<file path="src/rtl/spi_frame_ctrl.sv">
// Receives a 128-bit pose/colour frame over SPI in the clk domain and validates it.
// Valid frames wait in a pending register and move to the outputs on the next frame_start pulse.
module spi_frame_ctrl #(
    parameter logic [7:0]  HEADER         = 8'hA5,
    parameter int unsigned X_MAX          = 640,
    parameter int unsigned Y_MAX          = 480,
    parameter int unsigned TIMEOUT_CYCLES = 4096
) (
    input  logic       clk,
    input  logic       reset_n,
    input  logic       sck,
    input  logic       sdi,
    input  logic       load,
    input  logic       frame_start,
    output logic       sdo,
    output logic [9:0] x_1,
    output logic [9:0] y_1,
    output logic [9:0] x_2,
    output logic [9:0] y_2,
    output logic [9:0] x_3,
    output logic [9:0] y_3,
    output logic [9:0] x_4,
    output logic [9:0] y_4,
    output logic [3:0] r,
    output logic [3:0] g,
    output logic [3:0] b,
    output logic       frame_valid,
    output logic       busy,
    output logic [7:0] drop_cnt,
    output logic [1:0] last_err
);

    localparam int unsigned FRAME_W = 128;
    localparam int unsigned CNT_W   = 7;
    localparam int unsigned PAY_W   = 92;
    localparam int unsigned CRD_W   = 10;
    localparam int unsigned CMP_W   = CRD_W + 1;
    localparam int unsigned TMR_W   = $clog2(TIMEOUT_CYCLES + 1);
    localparam int unsigned DROP_W  = 8;

    localparam logic [1:0] ERR_NONE    = 2'd0;
    localparam logic [1:0] ERR_HEADER  = 2'd1;
    localparam logic [1:0] ERR_RANGE   = 2'd2;
    localparam logic [1:0] ERR_TIMEOUT = 2'd3;

    typedef enum logic [1:0] {IDLE, SHIFT, CHECK} state_t;

    state_t               state;
    logic [1:0]           sck_sync;
    logic [1:0]           sdi_sync;
    logic [1:0]           load_sync;
    logic                 sck_d;
    logic [FRAME_W-1:0]   shift_reg;
    logic [CNT_W-1:0]     bit_cnt;
    logic [TMR_W-1:0]     timer;
    logic                 pending;
    logic [PAY_W-1:0]     pend_data;
    logic [PAY_W-1:0]     out_data;

    logic rise_c;
    logic fall_c;
    logic hdr_ok_c;
    logic range_ok_c;
    logic timeout_c;
    logic drop_c;

    assign rise_c = sck_sync[1] & ~sck_d;
    assign fall_c = ~sck_sync[1] & sck_d;
    assign busy   = (state == SHIFT);

    assign {x_1, y_1, x_2, y_2, x_3, y_3, x_4, y_4, r, g, b} = out_data;

    // Frame validation on the completed shift register, used only in CHECK.
    always_comb begin
        hdr_ok_c   = (shift_reg[127:120] == HEADER);
        range_ok_c = 1'b1;
        for (int j = 0; j < 4; j++) begin
            if ({1'b0, shift_reg[91-20*j -: CRD_W]} >= CMP_W'(X_MAX) ||
                {1'b0, shift_reg[81-20*j -: CRD_W]} >= CMP_W'(Y_MAX)) begin
                range_ok_c = 1'b0;
            end
        end
    end

    // Any discard event: timeout, bad frame, or a valid frame overwriting an uncommitted one.
    always_comb begin
        timeout_c = (state == SHIFT) && !load_sync[1] && !rise_c &&
                    (timer == TMR_W'(TIMEOUT_CYCLES - 1));
        drop_c    = timeout_c ||
                    ((state == CHECK) &&
                     (!hdr_ok_c || !range_ok_c || (pending && !frame_start)));
    end

    always_ff @(posedge clk or negedge reset_n) begin
        if (!reset_n) begin
            sck_sync  <= '0;
            sdi_sync  <= '0;
            load_sync <= '0;
            sck_d     <= 1'b0;
        end else begin
            sck_sync  <= {sck_sync[0], sck};
            sdi_sync  <= {sdi_sync[0], sdi};
            load_sync <= {load_sync[0], load};
            sck_d     <= sck_sync[1];
        end
    end

    always_ff @(posedge clk or negedge reset_n) begin
        if (!reset_n) begin
            state       <= IDLE;
            shift_reg   <= '0;
            bit_cnt     <= '0;
            timer       <= '0;
            pending     <= 1'b0;
            pend_data   <= '0;
            out_data    <= '0;
            sdo         <= 1'b0;
            frame_valid <= 1'b0;
            drop_cnt    <= '0;
            last_err    <= ERR_NONE;
        end else begin
            frame_valid <= 1'b0;

            if (fall_c) begin
                sdo <= shift_reg[FRAME_W-1];
            end

            if (drop_c && (drop_cnt != {DROP_W{1'b1}})) begin
                drop_cnt <= drop_cnt + DROP_W'(1);
            end

            // Commit takes the frame pending before this cycle; a frame set in CHECK now waits.
            if (frame_start && pending) begin
                out_data    <= pend_data;
                frame_valid <= 1'b1;
                pending     <= 1'b0;
            end

            case (state)
                IDLE: begin
                    if (load_sync[1]) begin
                        shift_reg <= '0;
                        bit_cnt   <= '0;
                        timer     <= '0;
                        state     <= SHIFT;
                    end
                end
                SHIFT: begin
                    if (load_sync[1]) begin
                        shift_reg <= '0;
                        bit_cnt   <= '0;
                        timer     <= '0;
                    end else if (rise_c) begin
                        shift_reg <= {shift_reg[FRAME_W-2:0], sdi_sync[1]};
                        bit_cnt   <= bit_cnt + CNT_W'(1);
                        timer     <= '0;
                        if (bit_cnt == {CNT_W{1'b1}}) begin
                            state <= CHECK;
                        end
                    end else if (timeout_c) begin
                        last_err <= ERR_TIMEOUT;
                        state    <= IDLE;
                    end else begin
                        timer <= timer + TMR_W'(1);
                    end
                end
                CHECK: begin
                    state <= IDLE;
                    if (!hdr_ok_c) begin
                        last_err <= ERR_HEADER;
                    end else if (!range_ok_c) begin
                        last_err <= ERR_RANGE;
                    end else begin
                        pend_data <= shift_reg[PAY_W-1:0];
                        pending   <= 1'b1;
                        last_err  <= ERR_NONE;
                    end
                end
                default: state <= IDLE;
            endcase
        end
    end

endmodule

</file>
<file path="config.mk">
export PLATFORM = asap7
export DESIGN_NAME = spi_frame_ctrl
export DESIGN_NICKNAME = d
export VERILOG_FILES = /design/src/rtl/spi_frame_ctrl.sv
export SDC_FILE = /design/constraint.sdc
export NUM_CORES = 1
export LEC_CHECK = 0
export BUFFER_PORTS_ARGS = -buffer_cell BUFx2_ASAP7_75t_R
export CAP_MARGIN = 5
export CELL_PAD_IN_SITES_DETAIL_PLACEMENT = 2
export CELL_PAD_IN_SITES_GLOBAL_PLACEMENT = 2
export CORE_ASPECT_RATIO = 1.4
export CORE_MARGIN = 0.75
export CORE_UTILIZATION = 45
export CORNER = TC
export CTS_BUF_LIST = BUFx4_ASAP7_75t_R BUFx8_ASAP7_75t_R BUFx16f_ASAP7_75t_R
export DETAILED_ROUTE_END_ITERATION = 6
export GPL_ROUTABILITY_DRIVEN = 0
export PLACE_DENSITY = 0.93
export SLEW_MARGIN = 20
export SYNTH_ARGS = -nofsm -noshare
export SYNTH_HDL_FRONTEND = slang
export SYNTH_SLANG_ARGS = --single-unit
export TNS_END_PERCENT = 100
</file>
<file path="constraint.sdc">
# times in ps, capacitances in fF
create_clock -name clk -period 790 [get_ports clk]
set_clock_uncertainty 15 [all_clocks]
set_input_delay 39.5 -clock clk [delete_from_list [all_inputs] [get_ports clk]]
set_output_delay 39.5 -clock clk [all_outputs]
set_load 3 [all_outputs]
</file>
==> flow_metrics.env, run 1 <==
export IMPL_grt_pass1_wl_mm=6.97
export IMPL_initial_core_util_pct=45.2
export IMPL_die_w_um=20.1
export IMPL_yosys_cell_types_count=38
export IMPL_dpl_hpwl_mm=2.84
export IMPL_synth_top_area_cell="DFFASRHQNx1"
export IMPL_setup_violations_final=0
export IMPL_synth_top_area_share_pct=61.7
export IMPL_root_buffer="BUFx8"
export IMPL_path_buf_inv=4
export IMPL_largest_reg_flops=128
export IMPL_die_h_um=27.5
export IMPL_crit_top_cell="BUFx24"
export IMPL_min_path_type="in -> async"
export IMPL_slowest_delay_ps=74
export IMPL_fillers=2782
export IMPL_critPathKind="reg -> reg"
export IMPL_hold_viol=0
export IMPL_ir_worst_vdd_v=0.00156
export IMPL_portBuffers=110
export IMPL_grt_max_degree=165
export IMPL_nets=1657
export IMPL_yosys_top_cells_area="DFFASRHQNx1 (62%), OAI22x1 (8.7%), AOI21x1 (5.1%)"
export IMPL_final_cell_count_no_fill=1856
export IMPL_critPathTopFamily="buffers and inverters"
export IMPL_max_slew_worst_pin_slew_ps=357
export IMPL_cts_max_level=1
export IMPL_drt_wl_total_mm=4.49
export IMPL_setup_tns_ps=0
export IMPL_cts_tree="done"
export IMPL_num_rows=96
export IMPL_rsz0062_at_grt="false"
export IMPL_violations="max-slew violations"
export IMPL_drt_pass1_iterations=4
export IMPL_antennaDiodeCount=0
export IMPL_clock_sinks=354
export IMPL_track_usage_pct=9.48
export IMPL_dr_wl_m3_mm=2.51
export IMPL_drt_vias_per_instance=7.14
export IMPL_power_density_nw_per_um2=3390
export IMPL_slew_viol_final=42
export IMPL_gr_total_overflow=0
export IMPL_cts_buffers=19
export IMPL_netlist_instances=1217
export IMPL_yosys_warnings=1
export IMPL_post_route_min_period_ps=496
export IMPL_routed_top_layer="M5"
export IMPL_placed_area_sq_um=241
export IMPL_ant_nets=0
export IMPL_cp_start_kind="flop"
export IMPL_netlist_area_sq_um=218
export IMPL_syn_area_per_cell_sq_um=0.179
export IMPL_area_growth_synth_to_final_pct=16.0
export IMPL_boundaryPins=111
export IMPL_drive_gt1_share_pct=18.6
export IMPL_relSlewSlack_pct=-11.6
export IMPL_drtIter0Drc=413
export IMPL_cellLeakagePower_uw=0.160
export IMPL_dp_cells=1796
export IMPL_wl_per_cell_um=2.42
export IMPL_yosys_top_cells_count="DFFASRHQNx1 (354), OAI22x1 (130), INVx1 (124)"
export IMPL_whs_ps=3.21
export IMPL_wl_m4_um=317
export IMPL_crit_slowest_cell="DFFASRHQNx1"
export IMPL_finalCritPeriodShare_pct=62.8
export IMPL_dieArea_sq_um=553
export IMPL_clock_path_buffers=3
export IMPL_post_place_ws_ps=308
export IMPL_async_reset_ff_share_pct=100
export IMPL_fin_ws_ps=294
export IMPL_yosys_cell_count_top_type="DFFASRHQNx1"
export IMPL_synthFlopType="DFFASRHQNx1"
export IMPL_drt_m2_wl_mm=1.58
export IMPL_core_sq_um=481
export IMPL_vias=13261
export IMPL_arrival_ps=543
export IMPL_path_max_fanout=65
export IMPL_remaining_drc_errors=0
export IMPL_crit_chain="INVx1 > AND3x1 > AND2x2 > NOR2x1 > BUFx10 > BUFx24 > BUFx24 > OAI22x1"
export IMPL_path_clk_slew_ps=17
export IMPL_grt_pass1_vias=12830
export IMPL_synth_seq_cells=354
export IMPL_maxCapViolCount=0
export IMPL_synth_seq_area_share_pct=61.7
export IMPL_clock_fmax_ghz=2.01
export IMPL_insertion_delay_ps=93
export IMPL_final_area_sq_um=252
export IMPL_required_ps=836
export IMPL_outcome="finished, violations left"
export IMPL_end_kind="flop"
## report_power, final
| group | internal, uW | switching (uW) |
|---|---|---|
| Sequential | 354 | 11.2 |
| Combinational | 48.0 | 85.5 |
| Clock | 172 | 184 |
| Total | 574 | 281 |
## layout by cell type (no fill, tap or decap), types with 13 or more instances in the layout
master	n
BUFx16f	16
INVx1	124
AO21x1	18
AND3x1	101
DFFASRHQNx1	354
BUFx2	129
OAI22x1	130
AOI21x1	95
OA21x2	101
NAND2x1	105
TIEHIx1	354
NOR2x1	13
## routing by layer
layer / vias up / track usage, %
M7: - / 0
M1: 4640 / -
M3: 623 / 21.6
M4: 78 / 1.73
M5: 0 / 1.54
M2: 7920 / 21.2
M6: 0 / 0
## path summary, 6_finish.rpt
path                            endpoint         from  depth (start not counted)  slack, ps
max in group asynchronous  shift_reg[47]      reset_n                          7        596
min in group clk             sdi_sync[0]          sdi                          5          5
min                         out_data[68]      reset_n                          5          3
max reg2reg                shift_reg[73]     state[0]                          8        294
min reg2reg                  sck_sync[1]  sck_sync[0]                          1         27
max                        shift_reg[73]     state[0]                          8        294
## cells by family (layout without fill, tap and decap cells)
logic type                after synthesis  after routing  share of synthesized area, %
DFF                                   354            354                          61.7
buffers and inverters                 212            306                          5.67
and+or+nand+nor                       281            281                          11.7
xor gates and xnor gates                4              4                         0.308
other                                   1            354                        0.0201
AOI/OAI and AO/OA                     365            365                          20.6
## through the flow
| stage | total power, uW | utilization [%] |
|---|---|---|
| floorplan | 462 | - |
| global placement | 497 | 50.1 |
| detailed placement | 500 | 50.1 |
| CTS | 854 | 51.9 |
| global route | 881 | 52.4 |
| finish | 855 | 52.4 |
## what timing repair did
action | 4_1_cts | 5_1_grt
setup endpoints to repair | 0 | 0
hold buffers | 20 | 1
endpoints found under the hold margin | 137 | 15
setup buffers | 0 | 0
## cell type report
cell class                 count  area, sq um  share of cell area [%]
inverter                     125         5.48                    2.17
clock buffer                  23         6.21                    2.46
tie                          354         15.5                    6.14
tap                          192         5.60                    2.22
multi-input combinational    650         71.0                    28.1
clock inverter                11        0.962                   0.381
timing repair buffer         147         13.4                    5.30
sequential                   354          134                    53.2
## tightest hold or removal path, delay by kind of cell
kind	cells	cell delay, ps
buffers and inverters	5	107
Power figures use the tool's default switching activity.
==> run 2, diff against run 1 <==
--- a/config.mk
+++ b/config.mk
@@ -11,12 +11,12 @@
 export CELL_PAD_IN_SITES_GLOBAL_PLACEMENT = 2
 export CORE_ASPECT_RATIO = 1.4
 export CORE_MARGIN = 0.75
-export CORE_UTILIZATION = 45
+export CORE_UTILIZATION = 40
 export CORNER = TC
 export CTS_BUF_LIST = BUFx4_ASAP7_75t_R BUFx8_ASAP7_75t_R BUFx16f_ASAP7_75t_R
 export DETAILED_ROUTE_END_ITERATION = 6
 export GPL_ROUTABILITY_DRIVEN = 0
-export PLACE_DENSITY = 0.93
+export PLACE_DENSITY = 0.88
 export SLEW_MARGIN = 20
 export SYNTH_ARGS = -nofsm -noshare
 export SYNTH_HDL_FRONTEND = slang
==> constraint.sdc (replaced) <==
# times in ps, capacitances in fF
create_clock -name clk -period 450 [get_ports clk]
set_clock_uncertainty 15 [all_clocks]
set_input_delay 22.5 -clock clk [delete_from_list [all_inputs] [get_ports clk]]
set_output_delay 22.5 -clock clk [all_outputs]
set_load 3 [all_outputs]
==> flow_metrics.env, run 2 (synthesis gave the netlist of run 1 again) <==
export IMPL_outcome="complete, no violations"
export IMPL_antennaDiodeCount=0
export IMPL_whs_ps=4.19
export IMPL_grt_pass1_vias=12704
export IMPL_portBuffers=110
export IMPL_vias=13008
export IMPL_slew_viol_final=0
export IMPL_end_kind="flop"
export IMPL_drt_wl_total_mm=4.26
export IMPL_reg2reg_slack_ps=51
export IMPL_cp_endpoint="bit_cnt[2]"
export IMPL_cts_tree="done"
export IMPL_post_place_ws_ps=70.3
export IMPL_path_max_fanout=129
export IMPL_required_ps=501
export IMPL_grt_max_degree=130
export IMPL_finalPower_uw=1490
export IMPL_maxCapViolCount=0
export IMPL_arrival_ps=449
export IMPL_reg2reg_from="state[1]"
export IMPL_cellLeakagePower_uw=0.159
export IMPL_remaining_drc_errors=0
export IMPL_cts_buffers=19
export IMPL_clock_fmax_ghz=2.51
export IMPL_rsz0062_at_grt="false"
export IMPL_drt_pass1_iterations=4
export IMPL_insertion_delay_ps=90
export IMPL_placed_area_sq_um=243
export IMPL_relSlewSlack_pct=8.54
export IMPL_ir_worst_vdd_v=0.00350
export IMPL_max_slew_worst_pin_slew_ps=293
export IMPL_hold_viol=0
export IMPL_core_sq_um=536
export IMPL_dpl_hpwl_mm=2.77
export IMPL_path_clk_slew_ps=23
export IMPL_num_rows=101
export IMPL_final_area_sq_um=252
export IMPL_dieArea_sq_um=617
export IMPL_min_path_type="in -> reg"
export IMPL_grt_pass1_wl_mm=6.88
export IMPL_initial_core_util_pct=40.6
export IMPL_clock_sinks=354
export IMPL_ant_nets=0
export IMPL_final_cell_mix="DFFASRHQNx1 (354), TIEHIx1 (354), BUFx2 (133), OAI22x1 (130), INVx1 (124)"
export IMPL_ff2ff_path_depth=6
export IMPL_track_usage_pct=8.33
export IMPL_post_route_min_period_ps=399
export IMPL_setup_violations_final=0
export IMPL_boundaryPins=111
export IMPL_gr_total_overflow=0
export IMPL_area_growth_synth_to_final_pct=15.8
export IMPL_clock_path_buffers=3
export IMPL_root_buffer="BUFx8"
export IMPL_nets=1664
export IMPL_drtIter0Drc=363
export IMPL_startpoint="state[1]"
export IMPL_cp_start_kind="flop"
export IMPL_setup_tns_ps=0
export IMPL_drive_gt1_share_pct=18.9
export IMPL_r2r_end="bit_cnt[2]"
export IMPL_die_h_um=29.1
export IMPL_power_density_nw_per_um2=5930
export IMPL_largest_reg_flops=128
export IMPL_cts_max_level=1
export IMPL_holdPathStages=6
export IMPL_wl_per_cell_um=2.27
export IMPL_drt_vias_per_instance=6.95
export IMPL_fin_ws_ps=51.5
export IMPL_finalCritPeriodShare_pct=88.6
export IMPL_die_w_um=21.2
export IMPL_critPathKind="reg -> reg"
[run 2: changes by cell type in the layout (fill, tap and decap cells not counted), moves of 2 or more]
cell | previous run | this run
BUFx24 | 5 | 1
BUFx3 | 6 | 8
INVx3 | 4 | 1
BUFx4 | 2 | 4
BUFx6f | 2 | 8
INVx4 | 0 | 2
BUFx2 | 129 | 133
[run 2: per-layer routing]
layer	track usage [%]	up-vias	wire, um
M7	0	-	0
M6	0	0	0
M5	1.38	0	78
M4	1.13	80	245
M3	18.7	518	2350
M2	19.2	7758	1590
M1	-	4652	-
[run 2: area by class of cell]
| cell class | instances | area (sq um) |
|---|---|---|
| Tie cell | 354 | 15.5 |
| Timing Repair Buffer | 154 | 12.8 |
| Clock inverter | 7 | 0.612 |
| Sequential cell | 354 | 134 |
| Tap cell | 202 | 5.89 |
| Inverter | 125 | 5.48 |
| Fill cell | 3053 | 284 |
| Multi-Input combinational cell | 650 | 71.0 |
| Clock buffer | 26 | 6.59 |
[run 2: critical path: stages, from the launching register on]
cell         delay (ps)
DFFASRHQNx1          75
INVx1                25
AO21x1               59
NOR2x1               35
BUFx24               46
AO21x1               52
NAND2x1              14
[run 2: how the worst min path moves through the flow]
stage,startpoint,end,slack [ps]
floorplan,reset_n,bit_cnt[0],-14
global placement,sdi,sdi_sync[0],13
detailed placement,sdi,sdi_sync[0],13
CTS,load,load_sync[0],0.7
global route,load,load_sync[0],3
finish,load,load_sync[0],4
[run 2: power breakdown]
group          switching [uW]  internal, uW  total (uW)
logic                     147          79.4         227
registers                18.6           621         640
clock network             315           312         627
[run 2: through the flow]
step,std cells,util (%)
CTS,1871,47.0
global placement,1814,45.3
floorplan,1570,-
finish,1872,47.0
detailed placement,1814,45.3
global route,1872,47.0
[run 2: what timing repair did]
action / 4_1_cts / 5_1_grt
endpoints found under the hold margin: 80 / 6
hold buffers: 24 / 1
setup buffers: 0 / 0
endpoints found under the setup margin: 0 / 0
==> run 3, diff against run 2 <==
--- a/config.mk
+++ b/config.mk
@@ -16,7 +16,7 @@
 export CTS_BUF_LIST = BUFx4_ASAP7_75t_R BUFx8_ASAP7_75t_R BUFx16f_ASAP7_75t_R
 export DETAILED_ROUTE_END_ITERATION = 6
 export GPL_ROUTABILITY_DRIVEN = 0
-export PLACE_DENSITY = 0.88
+export PLACE_DENSITY_LB_ADDON = 0.05
 export SLEW_MARGIN = 20
 export SYNTH_ARGS = -nofsm -noshare
 export SYNTH_HDL_FRONTEND = slang
==> flow_metrics.env, run 3 (synthesis gave the netlist of run 1 again) <==
export IMPL_root_buffer="BUFx8"
export IMPL_cts_buffers=19
export IMPL_worst_path_stages=6
export IMPL_remaining_drc_errors=0
export IMPL_portBuffers=110
export IMPL_hold_viol=0
export IMPL_vias=12891
export IMPL_cellLeakagePower_uw=0.162
export IMPL_post_route_min_period_ps=398
export IMPL_grt_pass1_wl_mm=6.82
export IMPL_track_usage_pct=8.26
export IMPL_outcome="complete, no violations"
export IMPL_finalPower_uw=1490
export IMPL_max_slew_worst_pin_slew_ps=169
export IMPL_path_clk_slew_ps=21
export IMPL_r2r_end="shift_reg[75]"
export IMPL_dp_cells=1823
export IMPL_crit_chain="INVx1 > AND3x1 > BUFx3 > NAND2x1 > BUFx24 > OAI22x1"
export IMPL_clock_fmax_ghz=2.51
export IMPL_critPathKind="reg -> reg"
export IMPL_required_ps=494
export IMPL_nets=1676
export IMPL_final_cell_count_no_fill=1883
export IMPL_ant_nets=0
export IMPL_arrival_ps=443
export IMPL_dieArea_sq_um=617
export IMPL_dr_wl_m3_mm=2.25
export IMPL_min_path_type="in -> async"
export IMPL_fillers=3161
export IMPL_whs_ps=10.6
export IMPL_finalCritPeriodShare_pct=88.5
export IMPL_reg2reg_slack_ps=52
export IMPL_insertion_delay_ps=94
export IMPL_drt_wl_total_mm=4.19
export IMPL_slowest_delay_ps=75
export IMPL_intPower_uw=1000
export IMPL_setup_violations_final=0
export IMPL_dpl_hpwl_mm=2.81
export IMPL_cts_setup_buffers=0
export IMPL_rsz0062_at_grt="false"
export IMPL_ctsHoldBuffers=27
export IMPL_drt_m2_wl_mm=1.67
export IMPL_die_w_um=21.2
export IMPL_wl_per_cell_um=2.23
export IMPL_switchingPower_uw=486
export IMPL_relSlewSlack_pct=47.2
export IMPL_grt_pass1_vias=12733
export IMPL_ir_worst_vdd_v=0.00276
export IMPL_drive_gt1_share_pct=19.5
export IMPL_die_h_um=29.1
export IMPL_clock_sinks=354
export IMPL_critPathTopFamily="buffers and inverters"
export IMPL_path_buf_inv=3
export IMPL_power_frac_comb_pct=15.4
export IMPL_core_sq_um=536
export IMPL_gr_total_overflow=0
export IMPL_maxCapViolCount=0
export IMPL_initial_core_util_pct=40.6
export IMPL_ff2ff_path_depth=6
export IMPL_antennaDiodeCount=0
export IMPL_end_kind="flop"
export IMPL_drt_pass1_iterations=3
export IMPL_cts_tree="done"
export IMPL_largest_reg_flops=128
export IMPL_drt_vias_per_instance=6.85
export IMPL_clock_path_buffers=3
export IMPL_crit_slowest_cell="DFFASRHQNx1"
export IMPL_grt_max_degree=128
export IMPL_cp_start_kind="flop"
export IMPL_swShare_pct=32.6
export IMPL_final_cell_mix="DFFASRHQNx1 (354), TIEHIx1 (354), BUFx2 (135), OAI22x1 (130), INVx1 (124)"
export IMPL_drtIter0Drc=345
export IMPL_reg2reg_from="state[0]"
export IMPL_boundaryPins=111
export IMPL_final_util_pct=47.3
export IMPL_wl_m4_um=191
export IMPL_setup_tns_ps=0
export IMPL_seqPwrFrac_pct=42.9
export IMPL_slew_viol_final=0
export IMPL_area_growth_synth_to_final_pct=16.6
export IMPL_pwr_share_clk_pct=41.7
export IMPL_num_rows=101
export IMPL_path_max_fanout=70
export IMPL_power_density_nw_per_um2=5870
export IMPL_cts_max_level=1
[run 3: changes by cell type in the layout (fill, tap and decap cells not counted), sizes merged]
cell / before / now
INV: 132 / 133
BUF: 180 / 189
CKINVDC: 0 / 1
[run 3: layout make-up]
cell class              instances  area (sq um)  area share [%]
inverters                     125          5.48            2.16
tie cells                     354          15.5            6.10
well taps                     202          5.89            2.32
clock inverters                 9         0.977           0.385
multi-input cells             650          71.0            28.0
flip-flops and latches        354           134            52.9
clock buffers                  23          6.21            2.45
repair buffers                166          14.5            5.71
[run 3: worst register-to-register path: cells and delay by family (launching register included)]
| family | cells | stage delay [ps] |
|---|---|---|
| and+or+nand+nor | 2 | 83 |
| DFF | 1 | 75 |
| buffers and inverters | 3 | 109 |
| AOI/OAI and AO/OA | 1 | 86 |
[run 3: power groups by stage]
stage | Sequential [uW] | Combinational, uW | Clock [uW]
global placement | 655 | 224 | 0
detailed placement | 656 | 225 | 0
CTS | 641 | 230 | 632
finish | 639 | 229 | 621
floorplan | 648 | 162 | 0
global route | 641 | 244 | 659
[run 3: per-stage QoR]
stage                     setup WS, ps  area, sq um
after floorplan                    133          233
after global placement            65.3          244
after detailed placement          61.6          244
after CTS                         63.0          253
after global routing              28.9          254
final                             51.6          254
[run 3: worst max path at each step]
stage / from / to / slack, ps
finish: state[0] / shift_reg[75] / 52
global route: state[0] / shift_reg[70] / 29
CTS: shift_reg[30] / pend_data[38] / 63
detailed placement: shift_reg[30] / pend_data[33] / 62
global placement: shift_reg[30] / pend_data[33] / 65
floorplan: timer[0] / drop_cnt[1] / 133
[run 3: per-layer routing]
layer | part of all wire [%] | up-vias | GRT usage, %
M7 | 0 | - | 0
M6 | 0 | 0 | 0
M5 | 1.9 | 0 | 1.35
M4 | 4.6 | 81 | 1.39
M3 | 54 | 362 | 18.2
M2 | 40 | 7772 | 19.2
M1 | - | 4676 | -
